### config.mk
export PLATFORM = asap7
export DESIGN_NAME = conf_loader
export DESIGN_NICKNAME = d
export VERILOG_FILES = /design/src/rtl/conf_loader_pkg.sv /design/src/rtl/conf_frame_timer.sv /design/src/rtl/conf_loader.sv
export SDC_FILE = /design/constraint.sdc
export NUM_CORES = 1
export LEC_CHECK = 0
export BUFFER_PORTS_ARGS = -buffer_cell BUFx2_ASAP7_75t_R
export CORE_ASPECT_RATIO = 0.8
export CORE_MARGIN = 1
export CORE_UTILIZATION = 50
export CORNER = WC
export CTS_CLUSTER_DIAMETER = 30
export DETAILED_ROUTE_END_ITERATION = 8
export PLACE_DENSITY_LB_ADDON = 0.05
export SLEW_MARGIN = 0
export SYNTH_ARGS = -nofsm -noshare
export SYNTH_HDL_FRONTEND = slang
export SYNTH_SLANG_ARGS = --single-unit
### constraint.sdc
# times in ps, capacitances in fF
create_clock -name i_clk -period 460 [get_ports i_clk]
set_clock_uncertainty 5 [all_clocks]
set_input_delay 46 -clock i_clk [delete_from_list [all_inputs] [get_ports i_clk]]
set_output_delay 46 -clock i_clk [all_outputs]
set_load 0.5 [all_outputs]
### src/rtl/conf_loader_pkg.sv
// Shared constants, state encoding and slot addressing for the UART
// configuration frame decoder.
package conf_loader_pkg;

   localparam logic [7:0] CONF_HDR   = 8'hA5;
   localparam logic [7:0] CONF_BCAST = 8'hFF;

   typedef enum logic [1:0] {
      IDLE    = 2'd0,
      INDEX   = 2'd1,
      PAYLOAD = 2'd2,
      CHECK   = 2'd3
   } conf_state_t;

   // Bit offset of channel slot idx inside the packed configuration vector.
   function automatic int unsigned slot_offset(input int unsigned idx,
                                               input int unsigned conf_bytes);
      return idx * conf_bytes * 8;
   endfunction

endpackage

### src/rtl/conf_frame_timer.sv
// Inter-byte watchdog: counts idle cycles while a frame is running and flags
// expiry on the last allowed idle cycle unless a byte arrives in that cycle.
module conf_frame_timer #(
   parameter int TIMEOUT_CYCLES = 65536
) (
   input  logic i_clk,
   input  logic i_rst,
   input  logic i_clear,
   input  logic i_run,
   output logic o_expired
);

   localparam int CW = (TIMEOUT_CYCLES > 1) ? $clog2(TIMEOUT_CYCLES) : 1;
   localparam logic [CW-1:0] LAST = CW'(TIMEOUT_CYCLES - 1);

   logic [CW-1:0] count;

   // Saturates at LAST so a stalled owner never sees the count wrap.
   always_ff @(posedge i_clk) begin
      if (i_rst) begin
         count <= '0;
      end else if (i_clear || !i_run) begin
         count <= '0;
      end else if (count != LAST) begin
         count <= count + 1'b1;
      end
   end

   assign o_expired = i_run && !i_clear && (count == LAST);

endmodule

### src/rtl/conf_loader.sv
// Decodes framed configuration packets (HDR, IDX, payload, CHK) from the UART
// byte strobe stream and commits each valid one atomically into channel slots.
module conf_loader
   import conf_loader_pkg::*;
#(
   parameter int CH_NO          = 4,
   parameter int CONF_BYTES     = 10,
   parameter int TIMEOUT_CYCLES = 65536,
   parameter logic [CONF_BYTES*8-1:0] DEFAULT_CONF = '0
) (
   input  logic                          i_clk,
   input  logic                          i_rst,
   input  logic [7:0]                    i_data,
   input  logic                          i_valid,
   output logic [CH_NO*CONF_BYTES*8-1:0] o_conf,
   output logic [CH_NO-1:0]              o_updated,
   output logic                          o_err,
   output logic                          o_busy
);

   localparam int SLOT_W = CONF_BYTES * 8;
   localparam int BW     = (CONF_BYTES > 1) ? $clog2(CONF_BYTES) : 1;
   localparam logic [BW-1:0] LAST_BYTE = BW'(CONF_BYTES - 1);

   conf_state_t       state;
   logic [7:0]        idx;
   logic [7:0]        chk;
   logic [BW-1:0]     byte_cnt;
   logic [SLOT_W-1:0] shadow;
   logic              expired;
   logic              idx_ok;

   conf_frame_timer #(
      .TIMEOUT_CYCLES(TIMEOUT_CYCLES)
   ) u_timer (
      .i_clk     (i_clk),
      .i_rst     (i_rst),
      .i_clear   (i_valid),
      .i_run     (state != IDLE),
      .o_expired (expired)
   );

   assign idx_ok = (idx == CONF_BCAST) || (int'(idx) < CH_NO);
   assign o_busy = (state != IDLE);

   always_ff @(posedge i_clk) begin
      if (i_rst) begin
         state     <= IDLE;
         idx       <= '0;
         chk       <= '0;
         byte_cnt  <= '0;
         shadow    <= '0;
         o_conf    <= {CH_NO{DEFAULT_CONF}};
         o_updated <= '0;
         o_err     <= 1'b0;
      end else begin
         o_updated <= '0;
         o_err     <= 1'b0;
         if (i_valid) begin
            case (state)
               IDLE: begin
                  if (i_data == CONF_HDR) state <= INDEX;
               end
               INDEX: begin
                  idx      <= i_data;
                  chk      <= i_data;
                  byte_cnt <= '0;
                  state    <= PAYLOAD;
               end
               PAYLOAD: begin
                  shadow[byte_cnt*8 +: 8] <= i_data;
                  chk      <= chk ^ i_data;
                  byte_cnt <= byte_cnt + 1'b1;
                  if (byte_cnt == LAST_BYTE) state <= CHECK;
               end
               CHECK: begin
                  state <= IDLE;
                  // Slots only ever take a complete shadow image, never a partial frame.
                  if ((chk == i_data) && idx_ok) begin
                     for (int k = 0; k < CH_NO; k++) begin
                        if ((idx == CONF_BCAST) || (int'(idx) == k)) begin
                           o_conf[slot_offset(k, CONF_BYTES) +: SLOT_W] <= shadow;
                           o_updated[k] <= 1'b1;
                        end
                     end
                  end else begin
                     o_err <= 1'b1;
                  end
               end
               default: state <= IDLE;
            endcase
         end else if (expired) begin
            state  <= IDLE;
            o_err  <= 1'b1;
            shadow <= '0;
         end
      end
   end

endmodule

==> results of run 1 <==
worst max-delay path: cells and delay by family (launching register included):
kind	cells	cell delay [ps]
and+or+nand+nor	3	138
AOI/OAI and AO/OA	2	70
buffers and inverters	3	129
DFF	1	87
power by group through the flow:
stage          Combinational [W]  Clock, W  Sequential, W
2_1_floorplan          0.0000367         0       0.000931
3_3_place_gp           0.0000433         0       0.000931
3_5_place_dp           0.0000434         0       0.000931
4_1_cts                0.0000440  0.000657       0.000900
5_1_grt                0.0000462  0.000683       0.000898
6_report               0.0000446  0.000654       0.000899
Yosys cell counts, types with 5 or more instances:
library cell,count
INVx1,358
XNOR2x2,5
OA21x2,331
DFFHQNx1,443
AND2x2,18
NOR2x1,426
AOI21x1,23
AO21x1,33
XOR2x2,11
NAND2x1,28
OR4x1,329
BUFx3,39
OR3x1,41
OR2x2,9
OA211x2,11
AND4x1,17
BUFx2,222
AO21x2,6
AND3x1,28
AO32x1,40
BUFx6f,6
repair_timing:
item	in CTS	in global routing
gates resized for setup	22	98
setup buffers	4	16
hold buffers	3	0
gates cloned	1	12
pin swaps	3	13
endpoints found under the setup margin	253	320
endpoints found under the hold margin	13	0
cell type report:
| class | count | area, sq um | area share, % |
|---|---|---|---|
| Clock buffer | 37 | 9.35 | 2.73 |
| Clock inverter | 7 | 0.642 | 0.187 |
| Inverter | 358 | 15.7 | 4.58 |
| Multi-Input combinational cell | 1384 | 136 | 39.9 |
| Sequential cell | 443 | 129 | 37.7 |
| Tap cell | 203 | 5.92 | 1.73 |
| Timing Repair Buffer | 496 | 45.0 | 13.2 |
stage by stage:
step / std cells / area (sq um) / total power (W) / TNS (ps)
after CTS: 2900 / 335 / 0.00160 / -4.08
after global placement: 2848 / 324 / 0.000974 / -230
final: 2928 / 342 / 0.00160 / -2.27
after global routing: 2928 / 342 / 0.00163 / -970
after floorplan: 2456 / 302 / 0.000968 / -547
after detailed placement: 2848 / 324 / 0.000974 / -518
worst max-delay path by stage:
stage	depth (start not counted)	end	startpoint
floorplan	8	shadow[48]	u_timer.count[0]
finish	8	o_conf[41]	idx[5]
CTS	7	o_conf[154]	idx[6]
global route	8	o_conf[65]	idx[5]
detailed placement	7	o_conf[210]	idx[4]
global placement	7	o_conf[210]	idx[5]
sequential cells by signal, indices dropped and copies added, names as in the netlist:
register,count
o_conf,320
u_timer.count,16
byte_cnt,4
idx,8
o_updated,4
shadow,80
state,2
o_err,1
chk,8
layer usage:
metal / global-route usage [%] / wire, um
M4: 2.75 / 663
M3: 22.7 / 3470
M6: 0 / 0
M2: 32.9 / 3440
M7: 0 / 0
M5: 2.07 / 223
logic make-up after synthesis:
family | after synthesis | share of synthesized area [%]
AND/OR/NAND/NOR | 908 | 28.2
buffers and inverters | 629 | 12.1
AO/OA/AOI/OAI | 460 | 16.0
flip-flops | 443 | 42.8
XOR/XNOR | 16 | 0.850
==> flow_metrics.py, run 1 <==
metrics = {
    "outcome": {
        "outcome": "finished with violations",
        "violations": "negative setup slack",
    },
    "cells_and_area": {
        "final_common_cell": "DFFHQNx1",
        "final_util_pct": 57.1,
        "final_cell_mix": "DFFHQNx1 (443), NOR2x1 (424), BUFx2 (402), INVx1 (357), OA21x2 (331)",
        "nFillCells": 3244,
        "area_growth_pct": 13.4,
        "diodes": 0,
        "nets": 2719,
        "drive_gt1_share_pct": 34.7,
    },
    "place": {
        "io_buffers": 336,
        "dpl.hpwl_um": 5000,
        "place.gp.congestion": 0.570,
        "dpl_worst_slack_ps": -10.9,
    },
    "sta": {
        "tightest_slew_ps": 234,
        "finalCriticalPeriod_ps": 462,
        "rsz0062_at_grt": "true",
        "final_max_slew_viol_count": 0,
        "hold_viol_final": 0,
        "max_freq_mhz": 2170,
        "finalSetupViolations": 3,
        "maxSlewHeadroom_pct": 27.0,
        "layout_setup_ws_ps": -1.63,
        "whs_ps": 8.03,
        "period_share_pct": 100,
    },
    "power_and_ir_drop": {
        "p_per_area_mw_per_mm2": 4670,
        "power.combinational.fraction_pct": 2.8,
        "pwr-share-seq_pct": 56.3,
        "pwr-share-clk_pct": 40.9,
        "p_leak_nw": 5230,
        "power.switching_w": 0.000350,
        "p_sw_share_pct": 21.9,
        "ir_drop_uv": 4950,
        "p_int_w": 0.00124,
    },
    "drt": {
        "first_iter_violations": 571,
        "dr.pass1.iters": 4,
        "totalWireLength_um": 7800,
        "wire_per_inst_um": 2.66,
        "drc": 0,
        "via_per_inst": 7.75,
        "drt.antenna.violating_nets": 0,
        "num_vias": 22700,
    },
    "logic_synthesis": {
        "ys_top_cells_by_area": "DFFHQNx1 (43%), NOR2x1 (12%), OA21x2 (11%), OR4x1 (11%), BUFx2 (5.4%)",
        "synth_cell_type_count": 36,
        "synth_top_cell_area_share_pct": 42.8,
        "syn_area_sq_um": 302,
        "ys_seq_elements": 443,
        "syn_avg_cell_area_sq_um": 0.123,
        "synth-main-ff-cell": "DFFHQNx1",
        "synth-seq-area-share_pct": 42.8,
        "synth_cells": 2456,
        "synthesis.nets": 2467,
        "yosysWarningCount": 1,
        "post-synth-top-area-cell": "DFFHQNx1",
        "synth-async-reset-ratio_pct": 0,
    },
    "setup_path": {
        "start_kind": "flip-flop",
        "crit_type": "flip-flop to flip-flop",
        "timing.rr.end": "o_conf[41]",
        "cp_max_fo": 20,
        "cp_slowest_cell": "DFFHQNx1",
        "reg2regPathDepth": 8,
        "reg2reg_slack_ps": -2,
        "critical_path_required_ps": 565,
        "crit_path_end_kind": "flip-flop",
        "arrival_ps": 567,
        "slowest_delay_ps": 87,
        "path_cells": "OR4x1 -> NOR2x2 -> OAI21x1 -> BUFx3 -> BUFx6f -> NOR3x2 -> BUFx4f -> OA21x2",
        "r2r_start": "idx[5]",
    },
    "cts": {
        "numCtsBuffers": 25,
        "clk-insertion-delay-late_ps": 139,
        "clock_sinks": 443,
        "clk_pin_slew_worst_paths_ps": 27,
        "cts_max_level": 1,
        "cts_tree": "done",
        "clockRootBuffer": "BUFx8",
        "clock_path_buffers": 3,
    },
    "worst_hold_path": {
        "hp-start": "i_data[7]",
        "hold_depth": 4,
        "min_to": "shadow[55]",
        "worstHoldPathType": "input pin to flip-flop",
    },
    "die": {
        "die_h_um": 24.0,
        "core_area_sq_um": 600,
        "initial_utilization_pct": 50.3,
        "fp.dieW_um": 29.5,
        "rows": 81,
        "io_pins": 337,
        "die_area_sq_um": 706,
    },
    "global_route": {
        "gr-total-overflow": 0,
        "grt_pass1_wl_um": 11300,
        "grt_pass1_vias": 20100,
        "track_usage_pct": 12.3,
        "grt_start_max_net_pins": 61,
    },
    "job": {
        "maxCapViolCount": 0,
    },
}
No activity file was read; power rests on OpenSTA's default activity.
==> run 2: changes to the inputs <==
- ABC_AREA: not set -> 1
- HOLD_SLACK_MARGIN: not set -> 12.0
- SYNTH_HIERARCHICAL: not set -> 1
- SYNTH_MINIMUM_KEEP_SIZE: not set -> 0
==> run 2 against run 1 <==
Largest cell class unchanged. Largest power group unchanged. Critical path depth increased by 4. Final cell count increased by 14%. Setup slack got worse by 62 ps. Synthesized area increased by 13%. The flow still finishes with violations (negative setup slack). Highest routed layer unchanged. Critical endpoint is now shadow[5]. Power increased by 9.8%. Fmax decreased by 12%. Combinational power increased to 2.6 times the previous value. Cell area increased by 31%. Register-to-register slack got worse by 62 ps.
==> flow_metrics.py, run 2 <==
metrics = {
    "logic_synthesis": {
        "synth_cells": 2538,
        "syn_area_sq_um": 340,
        "synth_top_cell_area_share_pct": 38.0,
        "synth-seq-area-share_pct": 38.0,
        "syn_avg_cell_area_sq_um": 0.134,
        "synth_cell_type_count": 32,
        "ys_top_cells_by_area": "DFFHQNx1 (38%), NAND3x1 (16%), AOI21x1 (13%), OAI21x1 (11%), INVx1 (5.6%)",
        "ys_seq_elements": 443,
        "synth-main-ff-cell": "DFFHQNx1",
        "synthesis.nets": 2549,
        "post-synth-top-area-cell": "DFFHQNx1",
        "synth_most_common_cell": "DFFHQNx1",
        "yosysWarningCount": 33,
        "synth_common_cells": "DFFHQNx1 (443), INVx1 (439), AOI21x1 (380), NAND3x1 (336), OAI21x1 (325)",
        "synth-async-reset-ratio_pct": 0,
    },
    "setup_path": {
        "r2r_start": "u_timer/count[6]",
        "crit_type": "flip-flop to flip-flop",
        "crit_path_end_kind": "flip-flop",
        "cp_slowest_cell": "DFFHQNx1",
        "cp-startpoint": "u_timer/count[6]",
        "cp_max_fo": 8,
        "critical_path_required_ps": 568,
        "start_kind": "flip-flop",
        "slowest_delay_ps": 84,
        "path_cells": "NOR2x1 -> NAND2x1 -> NOR2x2 -> NAND2x2 -> OR2x6 -> NOR3x1 -> AND2x2 -> NOR2x2 -> INVx4 -> OAI21x1 -> AO21x1 -> AND2x2",
        "arrival_ps": 631,
    },
    "die": {
        "die_h_um": 25.3,
        "fp.dieW_um": 31.2,
        "core_area_sq_um": 676,
        "initial_utilization_pct": 50.3,
        "die_area_sq_um": 789,
        "io_pins": 337,
        "rows": 86,
    },
    "place": {
        "place.gp.congestion": 0.573,
        "io_buffers": 336,
        "dpl_worst_slack_ps": -61.5,
        "dpl.hpwl_um": 5920,
        "place_inst": 3099,
        "postPlaceCellArea_sq_um": 378,
    },
    "sta": {
        "hold_viol_final": 0,
        "layout_setup_ws_ps": -63.3,
        "finalSetupViolations": 388,
        "finalCriticalPeriod_ps": 523,
        "whs_ps": 16.4,
        "final_max_slew_viol_count": 0,
        "period_share_pct": 114,
        "tightest_slew_ps": 269,
        "maxSlewHeadroom_pct": 16.1,
        "rsz0062_at_grt": "true",
        "max_freq_mhz": 1910,
    },
    "cts": {
        "clk_pin_slew_worst_paths_ps": 26,
        "cts_tree": "done",
        "clk-insertion-delay-late_ps": 142,
        "clockRootBuffer": "BUFx8",
        "clock_path_buffers": 3,
        "numCtsBuffers": 26,
        "clock_sinks": 443,
        "cts_max_level": 1,
    },
    "drt": {
        "via_per_inst": 7.51,
        "dr.pass1.iters": 6,
        "totalWireLength_um": 9210,
        "drt.antenna.violating_nets": 0,
        "drc": 0,
        "num_vias": 25000,
        "first_iter_violations": 391,
        "wire_per_inst_um": 2.77,
    },
    "cells_and_area": {
        "final_cells": 3325,
        "nets": 3101,
        "final_common_cell": "BUFx2",
        "largest_register_ffs": 320,
        "reg_top3": "o_conf x320, shadow x80, u_timer/count x16",
        "diodes": 0,
        "final_util_pct": 66.4,
        "final_cell_mix": "BUFx2 (450), DFFHQNx1 (443), INVx1 (435), AOI21x1 (380), OAI21x1 (325)",
        "drive_gt1_share_pct": 33.7,
        "regMostFlops": "o_conf",
        "stdcell_area_sq_um": 449,
        "nFillCells": 3347,
        "area_growth_pct": 31.8,
    },
    "global_route": {
        "track_usage_pct": 12.4,
        "gr-total-overflow": 0,
        "grt_start_max_net_pins": 60,
        "grt_pass1_wl_um": 12500,
        "grt_pass1_vias": 21800,
    },
    "power_and_ir_drop": {
        "p_per_area_mw_per_mm2": 3910,
        "ir_drop_uv": 2980,
        "p_leak_nw": 7030,
    },
    "outcome": {
        "outcome": "finished with violations",
        "violations": "negative setup slack",
    },
    "worst_hold_path": {
        "hp-start": "i_data[5]",
        "worstHoldPathType": "input pin to flip-flop",
    },
    "job": {
        "maxCapViolCount": 0,
    },
}
[run 2: through the flow]
stage / TNS (ps) / total power [W]
finish: -10749 / 0.00175
global route: -16830 / 0.00179
CTS: -3937 / 0.00174
detailed placement: -3630 / 0.00104
global placement: -3169 / 0.00104
floorplan: -7782 / 0.00102
[run 2: per-layer routing]
layer	global-route usage (%)	routed length (um)
M7	0	0
M6	0	0
M5	2.11	245
M4	2.56	869
M3	24.7	4410
M2	31.2	3680
[run 2: cell families (layout without fill, tap and decap cells)]
| logic type | Yosys count | count (layout) | synth area share [%] |
|---|---|---|---|
| xor gates and xnor gates | 21 | 21 | 1.01 |
| buffers and inverters | 654 | 1224 | 10.7 |
| AOI/OAI and AO/OA | 798 | 798 | 26.8 |
| DFF | 443 | 443 | 38.0 |
| and+or+nand+nor | 622 | 623 | 23.6 |
[run 2: timing repair]
action / in CTS / in global routing
hold buffers: 11 / 1
endpoints found under the setup margin: 380 / 411
setup buffers: 9 / 76
resized for setup: 165 / 466
pin swaps: 59 / 202
gates cloned: 14 / 70
endpoints found under the hold margin: 31 / 1
[run 2: worst max-delay path, delay by kind of cell, from the launching register on]
family / cells / cell delay, ps
and+or+nand+nor: 9 / 285
DFF: 1 / 84
AOI/OAI and AO/OA: 2 / 81
buffers and inverters: 1 / 36
[run 2: area by class of cell]
class	count	area [sq um]	share of cell area, %
Timing Repair inverter	4	0.627	0.140
Sequential cell	443	129	28.8
Clock buffer	41	11.0	2.45
Timing Repair Buffer	725	91.1	20.3
Tap cell	216	6.30	1.40
Inverter	448	20.6	4.58
Clock inverter	6	0.802	0.179
Multi-Input combinational cell	1442	189	42.1
[run 2: report_power, final]
| part | internal [W] | total [W] | leakage [nW] | switching, W |
|---|---|---|---|---|
| clock network | 0.000398 | 0.000728 | 245 | 0.000329 |
| registers | 0.000905 | 0.000909 | 1110 | 0.00000322 |
| logic | 0.0000383 | 0.000117 | 5670 | 0.0000733 |
[run 2: path summary, 6_finish.rpt]
path | to | cells past startpoint | slack, ps
hold reg to reg | u_timer/count[15] | 1 | 79
setup reg to reg | shadow[5] | 12 | -63
setup / recovery | shadow[5] | 12 | -63
hold / removal | chk[5] | 5 | 16
==> run 3: changes to the inputs <==
- ABC_AREA: 1 -> not set
==> run 3 against run 2 <==
The flow still finishes with violations (negative setup slack). Power fell by 9.2%. Final cell count shrank 6.3%. Synthesized area is 11% lower. Via count decreased by 4.7%. Clock power is 11% lower. Clock-buffer cell count is 3 lower. Largest cell class unchanged.
==> flow_metrics.py, run 3 <==
metrics = {
    "power_and_ir_drop": {
        "ir_drop_uv": 3480,
        "p_leak_nw": 6190,
        "power_w": 0.00159,
        "p_per_area_mw_per_mm2": 4350,
    },
    "global_route": {
        "grt_pass1_vias": 20700,
        "grt_pass1_wl_um": 11300,
        "track_usage_pct": 12.2,
        "gr-total-overflow": 0,
        "grt_start_max_net_pins": 67,
    },
    "die": {
        "rows": 81,
        "initial_utilization_pct": 50.5,
        "core_area_sq_um": 601,
        "io_pins": 337,
        "die_h_um": 24.0,
        "fp.dieW_um": 29.5,
        "die_area_sq_um": 710,
    },
    "logic_synthesis": {
        "synth-seq-area-share_pct": 42.5,
        "synth_cells": 2503,
        "ys_top_cells_by_area": "DFFHQNx1 (43%), NOR2x1 (13%), AND4x1 (11%), AO21x1 (7.1%), INVx1 (5.4%)",
        "synth_common_cells": "NOR2x1 (445), DFFHQNx1 (443), INVx1 (378), AND4x1 (338), AO21x1 (245)",
        "synthesis.nets": 2514,
        "synth_cell_type_count": 32,
        "syn_avg_cell_area_sq_um": 0.121,
        "syn_area_sq_um": 304,
        "synth-async-reset-ratio_pct": 0,
        "synth_top_cell_area_share_pct": 42.5,
        "synth_most_common_cell": "NOR2x1",
        "synth-main-ff-cell": "DFFHQNx1",
        "yosysWarningCount": 33,
        "ys_seq_elements": 443,
        "post-synth-top-area-cell": "DFFHQNx1",
    },
    "setup_path": {
        "critical_path_required_ps": 583,
        "crit_type": "flip-flop to flip-flop",
        "cp_max_fo": 8,
        "slowest_delay_ps": 92,
        "cp_slowest_cell": "OR5x1",
        "crit_path_end_kind": "flip-flop",
        "reg2reg_slack_ps": -32,
        "start_kind": "flip-flop",
        "arrival_ps": 614,
        "path_cells": "OR5x1 -> NOR2x2 -> AND2x4 -> AND3x4 -> INVx3 -> OA22x2 -> AOI21x1 -> BUFx6f -> NOR2x1 -> OA21x2",
    },
    "sta": {
        "max_freq_mhz": 2030,
        "maxSlewHeadroom_pct": 10.1,
        "final_max_slew_viol_count": 0,
        "finalCriticalPeriod_ps": 492,
        "hold_viol_final": 0,
        "rsz0062_at_grt": "true",
        "period_share_pct": 107,
        "whs_ps": 16.9,
        "finalSetupViolations": 317,
        "tns_ps": -4972,
        "tightest_slew_ps": 288,
        "layout_setup_ws_ps": -31.5,
    },
    "cells_and_area": {
        "drive_gt1_share_pct": 31.2,
        "regMostFlops": "o_conf",
        "reg_top3": "o_conf x320, shadow x80, u_timer/count x16",
        "final_cell_mix": "DFFHQNx1 (443), NOR2x1 (435), BUFx2 (415), INVx1 (376), AND4x1 (338)",
        "final_common_cell": "DFFHQNx1",
        "nets": 2905,
        "area_growth_pct": 20.5,
        "multiInputGateArea_sq_um": 141,
        "stdcell_area_sq_um": 366,
        "regArea_sq_um": 129,
        "diodes": 0,
        "nFillCells": 3230,
        "largest_register_ffs": 320,
        "final_util_pct": 60.9,
    },
    "drt": {
        "wire_per_inst_um": 2.67,
        "dr.pass1.iters": 4,
        "drc": 0,
        "first_iter_violations": 583,
        "totalWireLength_um": 8320,
        "num_vias": 23800,
        "via_per_inst": 7.64,
        "drt.antenna.violating_nets": 0,
    },
    "cts": {
        "clk-insertion-delay-late_ps": 142,
        "clock_sinks": 443,
        "cts_max_level": 1,
        "clk_pin_slew_worst_paths_ps": 26,
        "numCtsBuffers": 25,
        "cts_tree": "done",
        "clock_path_buffers": 3,
        "clockRootBuffer": "BUFx8",
    },
    "place": {
        "postPlaceCellArea_sq_um": 331,
        "dpl.hpwl_um": 5180,
        "place.gp.congestion": 0.559,
        "io_buffers": 336,
    },
    "outcome": {
        "outcome": "finished with violations",
        "violations": "negative setup slack",
    },
    "worst_hold_path": {
        "worstHoldPathType": "input pin to flip-flop",
    },
    "job": {
        "maxCapViolCount": 0,
    },
}
## run 3: cell type report
cell class	count	area share (%)
multi-input combinational	1451	38.5
sequential	443	35.3
timing repair buffer	595	17.4
inverter	378	4.54
clock buffer	38	2.55
tap	203	1.62
clock inverter	6	0.155
## run 3: timing repair
action                                  CTS  global route
hold endpoints to repair                  8             0
setup buffers                             0            57
gates resized for setup                   3           266
cloned                                    1            56
pin swaps                                26            38
endpoints found under the setup margin   80           315
hold buffers                              6             0
## run 3: path summary, 6_finish.rpt
kind | startpoint | end | cells after the start
setup / recovery | u_timer/count[0] | shadow[25] | 10
hold / removal | i_data[7] | chk[7] | 4
setup reg to reg | u_timer/count[0] | shadow[25] | 10
hold reg to reg | u_timer/count[15] | u_timer/count[15] | 2
## run 3: power by group
part / switching, W / internal, W / total, W / leakage [nW]
sequential: 0.0000000421 / 0.000898 / 0.000900 / 1110
combinational: 0.0000320 / 0.00000714 / 0.0000440 / 4880
clock: 0.000316 / 0.000333 / 0.000649 / 206
## run 3: cell families after synthesis
group / count (synthesis) / synth area share (%)
AOI/OAI and AO/OA: 464 / 15.3
DFF: 443 / 42.5
buffers and inverters: 610 / 11.4
and+or+nand+nor: 977 / 30.2
xor gates and xnor gates: 9 / 0.495
## run 3: worst max-delay path, delay by kind of cell (launching register included)
family,cells,cell delay (ps)
buffers and inverters,2,55
AND/OR/NAND/NOR,5,207
flip-flops,1,80
AO/OA/AOI/OAI,3,126
## run 3: layer usage
layer,vias up,global-route usage [%],routed length [um]
M1,8997,-,-
M2,12900,30.7,3280
M3,1604,24.7,4020
M4,263,2.34,838
M5,0,1.71,191
M6,0,0,0
M7,-,0,0
## run 3: stage by stage
step	cells	setup WS (ps)
3_3_place_gp	2951	-42.9
4_1_cts	3002	-32.8
2_1_floorplan	2503	-94.3
3_5_place_dp	2951	-44.9
5_1_grt	3114	-45.2
6_report	3114	-31.5
